--- config.mk ---
export PLATFORM = asap7
export DESIGN_NAME = console_history_controller
export DESIGN_NICKNAME = d
export VERILOG_FILES = /design/src/rtl/console_history_controller.sv
export SDC_FILE = /design/constraint.sdc
export NUM_CORES = 2
export LEC_CHECK = 0
export ABC_CLOCK_PERIOD_IN_PS = 8050
export BUFFER_PORTS_ARGS = -buffer_cell BUFx2_ASAP7_75t_R
export CAP_MARGIN = 10
export CORE_AREA = 2 2 37.8 46.9
export CORNER = WC
export CTS_CLUSTER_DIAMETER = 15
export DETAILED_ROUTE_END_ITERATION = 8
export DIE_AREA = 0 0 39.8 48.9
export PLACE_DENSITY = 0.84
export SETUP_SLACK_MARGIN = 20.0
export SLEW_MARGIN = 15
export SYNTH_ARGS = -nofsm -noshare
export SYNTH_HDL_FRONTEND = slang
export SYNTH_SLANG_ARGS = --single-unit
--- constraint.sdc ---
# times in ps, capacitances in fF
create_clock -name clock -period 8050 [get_ports clock]
set_input_delay 805 -clock clock [delete_from_list [all_inputs] [get_ports clock]]
set_output_delay 805 -clock clock [all_outputs]
set_load 5 [all_outputs]
--- src/rtl/console_history_controller.sv ---
// Console line store and screen streamer: keeps a scrolling history of committed
// lines and rewrites history plus the live edit line into screen RAM on request.
module console_history_controller #(
  parameter int NUM_LINES     = 8,
  parameter int LINE_CHARS    = 32,
  parameter int VISIBLE_CHARS = 12,
  parameter int CHAR_W        = 8
) (
  input  logic                         clock,
  input  logic                         reset,
  input  logic [LINE_CHARS*CHAR_W-1:0] line_content,
  input  logic                         line_commit,
  output logic                         commit_ack,
  input  logic                         refresh_start,
  output logic                         scr_we,
  output logic [7:0]                   scr_addr,
  output logic [CHAR_W-1:0]            scr_data,
  output logic                         busy,
  output logic                         done
);

  localparam int HIST       = NUM_LINES - 1;
  localparam int ROW_W      = $clog2(NUM_LINES);
  localparam int COL_W      = $clog2(VISIBLE_CHARS);
  localparam int CHAR_IDX_W = $clog2(LINE_CHARS);

  typedef enum logic [1:0] {IDLE, SCROLL, REFRESH, DONE} state_t;

  state_t             r_state, w_nextState;
  logic [CHAR_W-1:0]  w_lineChars [LINE_CHARS];
  logic [CHAR_W-1:0]  r_hist      [HIST][LINE_CHARS];
  logic [CHAR_W-1:0]  r_stage     [LINE_CHARS];
  logic [CHAR_W-1:0]  r_liveSnap  [VISIBLE_CHARS];
  logic               r_commitPending, r_refreshPending;
  logic [ROW_W-1:0]   r_row, r_scrollIdx;
  logic [COL_W-1:0]   r_col;
  logic               r_scrWe, r_busy, r_done, r_commitAck;
  logic [7:0]         r_scrAddr;
  logic [CHAR_W-1:0]  r_scrData;
  logic               w_lastCol, w_lastRow, w_lastScroll;
  logic [7:0]         w_addr;
  logic [CHAR_W-1:0]  w_char;

  // Column 0 sits in the most significant byte of the flat line bus.
  always_comb begin
    for (int c = 0; c < LINE_CHARS; c++)
      w_lineChars[c] = line_content[(LINE_CHARS-1-c)*CHAR_W +: CHAR_W];
  end

  assign w_lastCol    = (r_col == COL_W'(VISIBLE_CHARS-1));
  assign w_lastRow    = (r_row == ROW_W'(NUM_LINES-1));
  assign w_lastScroll = (r_scrollIdx == ROW_W'(HIST-1));
  assign w_addr       = 8'(r_row) * 8'(LINE_CHARS) + 8'(r_col);
  assign w_char       = w_lastRow ? r_liveSnap[r_col]
                                  : r_hist[r_row][CHAR_IDX_W'(r_col)];

  always_ff @(posedge clock or posedge reset) begin
    if (reset) r_state <= IDLE;
    else       r_state <= w_nextState;
  end

  always_comb begin
    w_nextState = r_state;
    case (r_state)
      IDLE: begin
        if (r_commitPending)       w_nextState = SCROLL;
        else if (r_refreshPending) w_nextState = REFRESH;
      end
      SCROLL:  if (w_lastScroll) w_nextState = IDLE;
      REFRESH: if (w_lastRow && w_lastCol) w_nextState = DONE;
      DONE:    w_nextState = IDLE;
      default: w_nextState = IDLE;
    endcase
  end

  // A refresh pulse landing on the cycle its request is taken merges into that pass.
  always_ff @(posedge clock or posedge reset) begin
    if (reset) begin
      for (int r = 0; r < HIST; r++)
        for (int c = 0; c < LINE_CHARS; c++) r_hist[r][c] <= '0;
      for (int c = 0; c < LINE_CHARS; c++) r_stage[c] <= '0;
      for (int c = 0; c < VISIBLE_CHARS; c++) r_liveSnap[c] <= '0;
      r_commitPending  <= 1'b0;
      r_refreshPending <= 1'b0;
      r_row            <= '0;
      r_col            <= '0;
      r_scrollIdx      <= '0;
      r_scrWe          <= 1'b0;
      r_scrAddr        <= '0;
      r_scrData        <= '0;
      r_busy           <= 1'b0;
      r_done           <= 1'b0;
      r_commitAck      <= 1'b0;
    end else begin
      r_scrWe     <= 1'b0;
      r_done      <= 1'b0;
      r_commitAck <= 1'b0;
      r_busy      <= (w_nextState != IDLE);
      if (line_commit && !r_commitPending) begin
        r_stage         <= w_lineChars;
        r_commitPending <= 1'b1;
        r_commitAck     <= 1'b1;
      end
      if (refresh_start) r_refreshPending <= 1'b1;
      case (r_state)
        IDLE: begin
          if (r_commitPending) begin
            r_scrollIdx <= '0;
          end else if (r_refreshPending) begin
            r_refreshPending <= 1'b0;
            for (int c = 0; c < VISIBLE_CHARS; c++) r_liveSnap[c] <= w_lineChars[c];
            r_row <= '0;
            r_col <= '0;
          end
        end
        SCROLL: begin
          for (int k = 0; k < HIST-1; k++)
            if (r_scrollIdx == ROW_W'(k)) r_hist[k] <= r_hist[k+1];
          if (w_lastScroll) begin
            r_hist[HIST-1]  <= r_stage;
            r_commitPending <= 1'b0;
          end else begin
            r_scrollIdx <= r_scrollIdx + 1'b1;
          end
        end
        REFRESH: begin
          r_scrWe   <= 1'b1;
          r_scrAddr <= w_addr;
          r_scrData <= w_char;
          if (w_lastCol) begin
            r_col <= '0;
            r_row <= r_row + 1'b1;
          end else begin
            r_col <= r_col + 1'b1;
          end
        end
        DONE:    r_done <= 1'b1;
        default: ;
      endcase
    end
  end

  assign scr_we     = r_scrWe;
  assign scr_addr   = r_scrAddr;
  assign scr_data   = r_scrData;
  assign busy       = r_busy;
  assign done       = r_done;
  assign commit_ack = r_commitAck;

endmodule
==> key figures <==
Power
  – Leak: 8850 nW
  – Sw Share: 34.0%
  – Clock power share: 16.9%
  – Sequential power share: 43.5%
  – Switching pwr: 0.218 mW
  – Pwr/cell area: 684 nW/um2
  – Int Pwr: 0.414 mW
  – Max VDD drop: 0.363 mV
  – Comb power frac: 39.6%

Synth
  – FF+latch count, synth: 1153
  – Syn Inst Count: 5755
  – Top-area cell type share of the netlist area: 51.0%
  – Dominant synthesized flop cell: DFFASRHQNx1
  – YS warnings: 1
  – Post-Syn Area: 858 um2
  – Netlist cell types: 31
  – Async set-or-reset flop fraction in the synthesized netlist: 100%
  – Largest cells by area after synthesis: DFFASRHQNx1 51%, NAND2x1 11%, OA21x2 11%
  – Syn_area_per_cell: 0.149 um2
  – Post-synth top area cell: DFFASRHQNx1
  – Sequential area share after synthesis: 51.0%

CTS
  – Clk buf depth: 3
  – CTS tree: built
  – Worst skew pair latency: 132 ps
  – CTS Hold Buffers Added: 0
  – TritonCTS Sinks: 1153
  – Num CTS Buffers: 57
  – Worst-path clk slew: 24 ps
  – H-tree levels: 2
  – Post-CTS setup buffer count: 0
  – CTS resizes: 0
  – CTS Root Cell: BUFx16f

Placed design
  – HPWL Detailed: 12.1 mm
  – Port-buffer cells: 150
  – Setup slack at placement: 6393 ps
  – Routability congestion estimate: 0.596

Floorplanning
  – Area of the core: 1590 um2
  – Chip width: 39.8 um
  – # IOs: 280
  – Die Y: 48.9 um
  – Initial Utilization: 53.9%
  – # rows: 165
  – Die area: 1950 um2

STA
  – Worst Clk Skew: 14.8 ps
  – RSZ-0062 raised after global routing: no
  – Worst-Margin Slew: 285 ps
  – Final Hold Vio Count: 0
  – Slew Limit Headroom: 11.0%
  – Fmax: 637 MHz
  – Fin Setup TNS: 0 ps
  – Setup Viol. Count Final: 0
  – Crit share post-route: 19.5%
  – Slew Viols, Final: 0
  – Setup WS post-layout: 6480 ps
  – Final worst path period need: 1570 ps

Finish
  – Multi-input logic area: 364 um2
  – Share of layout cells above drive strength 1: 28.2%
  – Nets@finish: 7003
  – Syn-to-layout area delta: 9.31%
  – ANT cells: 0
  – Seq. cell area: 437 um2
  – # fillers: 7196

Route
  – Vias post-DR: 58400
  – Drt drc: 0
  – Initial DRC count: 2187
  – Per-cell routed wire length: 2.68 um
  – Final wirelength: 19.3 mm
  – DRT antenna net count: 0
  – Detail-routed via count per cell: 8.12
  – DR pass1 iterations: 5

Setup path
  – Crit Path Class: in2async
  – R2R cell count: 7
  – Reg2Reg Setup Slack: 7108 ps
  – Crit path largest cell delay: 140 ps
  – Crit-path max FO: 70
  – Crit path arrival time: 1717 ps
  – Worst reg2reg startpoint: r_scrollIdx[0]
  – Crit-path leading delay family: buffers and inverters
  – Critical path buffer and inverter count: 8
  – R2R Path End: r_hist[1165]
  – CP dominant cell by count: BUFx5
  – Crit start category: input pin
  – Critical Path RT: 8197 ps
  – Cells along the critical path: BUFx2, INVx4, BUFx5, BUFx5, BUFx5, BUFx5, BUFx5, BUFx16f
  – Slowest library cell on the worst path: BUFx5
  – Nature of the critical path endpoint: async pin

GRT
  – Overflow after GRT: 0
  – GRT Overall Usage: 11.7%
  – First-pass GRT wire length: 29.4 mm
  – Vias in the first global route: 51600
  – Largest net degree at the start of global routing: 96

Hold path
  – Hold Path Class: reg2reg
  – Beginning of the worst hold path: r_hist[1408]
  – Hold Path Sink: r_hist[1408]
  – Hold path depth: 1

Job
  – Max_cap viols: 0

Run status
  – Status: completed
layer usage:
| layer | track usage (%) | wire length [um] | share of wire (%) | vias to the layer above |
|---|---|---|---|---|
| M7 | 0 | 0 | 0 | - |
| M6 | 0 | 6 | 0.031 | 2 |
| M5 | 1.57 | 385 | 2.0 | 9 |
| M4 | 3.52 | 3370 | 17 | 284 |
| M3 | 24.5 | 9860 | 51 | 5197 |
| M2 | 27.3 | 5680 | 29 | 32800 |
| M1 | - | - | - | 20100 |
power by group through the flow:
stage	Sequential [mW]	Combinational, mW	Clock (mW)
6_report	0.279	0.254	0.108
5_1_grt	0.282	0.265	0.112
4_1_cts	0.278	0.251	0.108
3_5_place_dp	0.281	0.249	0
3_3_place_gp	0.280	0.245	0
2_1_floorplan	0.288	0.224	0
layout make-up:
type / count / share of cell area [%]
clock buffers: 82 / 3.01
flip-flops and latches: 1153 / 46.6
repair buffers: 252 / 2.41
clock inverters: 19 / 0.213
well taps: 413 / 1.28
inverters: 481 / 2.26
tie cells: 1154 / 5.38
multi-input cells: 3644 / 38.8
through the flow:
stage,power (mW),util [%],cells,hold WS (ps),area (um2)
6_report,0.641,58.9,7198,83.5,937
5_1_grt,0.658,58.9,7198,85.2,937
4_1_cts,0.637,58.8,7194,84.2,936
3_5_place_dp,0.530,56.9,7093,82.7,906
3_3_place_gp,0.524,56.9,7093,81.7,906
2_1_floorplan,0.513,-,6907,78.9,908
cells by family after synthesis:
family / synth area share (%)
AOI/OAI and AO/OA: 24.1
and+or+nand+nor: 18.3
DFF: 51.0
buffers and inverters: 6.60
other: 0.0102
xor gates and xnor gates: 0.0187
how the worst max path moves through the flow:
stage / startpoint / endpoint / cells after the start
floorplan: reset / busy / 1
global placement: reset / r_stage[235] / 7
detailed placement: reset / r_stage[235] / 7
CTS: reset / r_stage[235] / 7
global route: reset / r_hist[993] / 8
finish: reset / r_stage[238] / 8
placed cells by master (no fill, tap or decap), types with 9 or more instances in the layout:
cell type | netlist | layout
AND2x2 | 159 | 159
OA21x2 | 883 | 883
DFFASRHQNx1 | 1153 | 1153
BUFx3 | 33 | 16
AND3x1 | 178 | 178
BUFx10 | 0 | 10
AO33x2 | 38 | 38
INVx1 | 480 | 476
OA31x2 | 12 | 12
OR3x1 | 156 | 156
AOI21x1 | 271 | 271
BUFx6f | 6 | 13
INVx3 | 0 | 9
INVx4 | 0 | 10
AO221x1 | 116 | 116
OA211x2 | 317 | 317
BUFx2 | 436 | 179
AO21x1 | 92 | 92
BUFx5 | 0 | 48
TIEHIx1 | 1 | 1153
OR2x2 | 137 | 137
NOR2x1 | 32 | 32
BUFx24 | 0 | 52
AO32x1 | 20 | 20
OAI21x1 | 88 | 88
NAND2x1 | 1117 | 1117
synth_stat cells (all sizes together) (6+ instances only):
library cell,number
AND3,178
AO32,20
AO21,92
OR2,137
NAND2,1117
OR3,156
OA31,12
NOR2,32
AOI21,271
OA21,883
AND2,159
INV,481
OR4,6
BUF,475
AND4,6
OA211,317
DFFASRHQN,1153
AO221,116
AO33,38
OAI21,88
registers in the layout, summed over array words and instances, names as in the netlist:
register / cells
r_hist: 896
r_stage: 128
r_liveSnap: 96
scr_data: 8
scr_addr: 7
r_col: 4
r_row: 3
r_scrollIdx: 3
r_state: 2
busy: 1
commit_ack: 1
done: 1
r_commitPending: 1
r_refreshPending: 1
scr_we: 1
(Power assumes the default switching activity.)
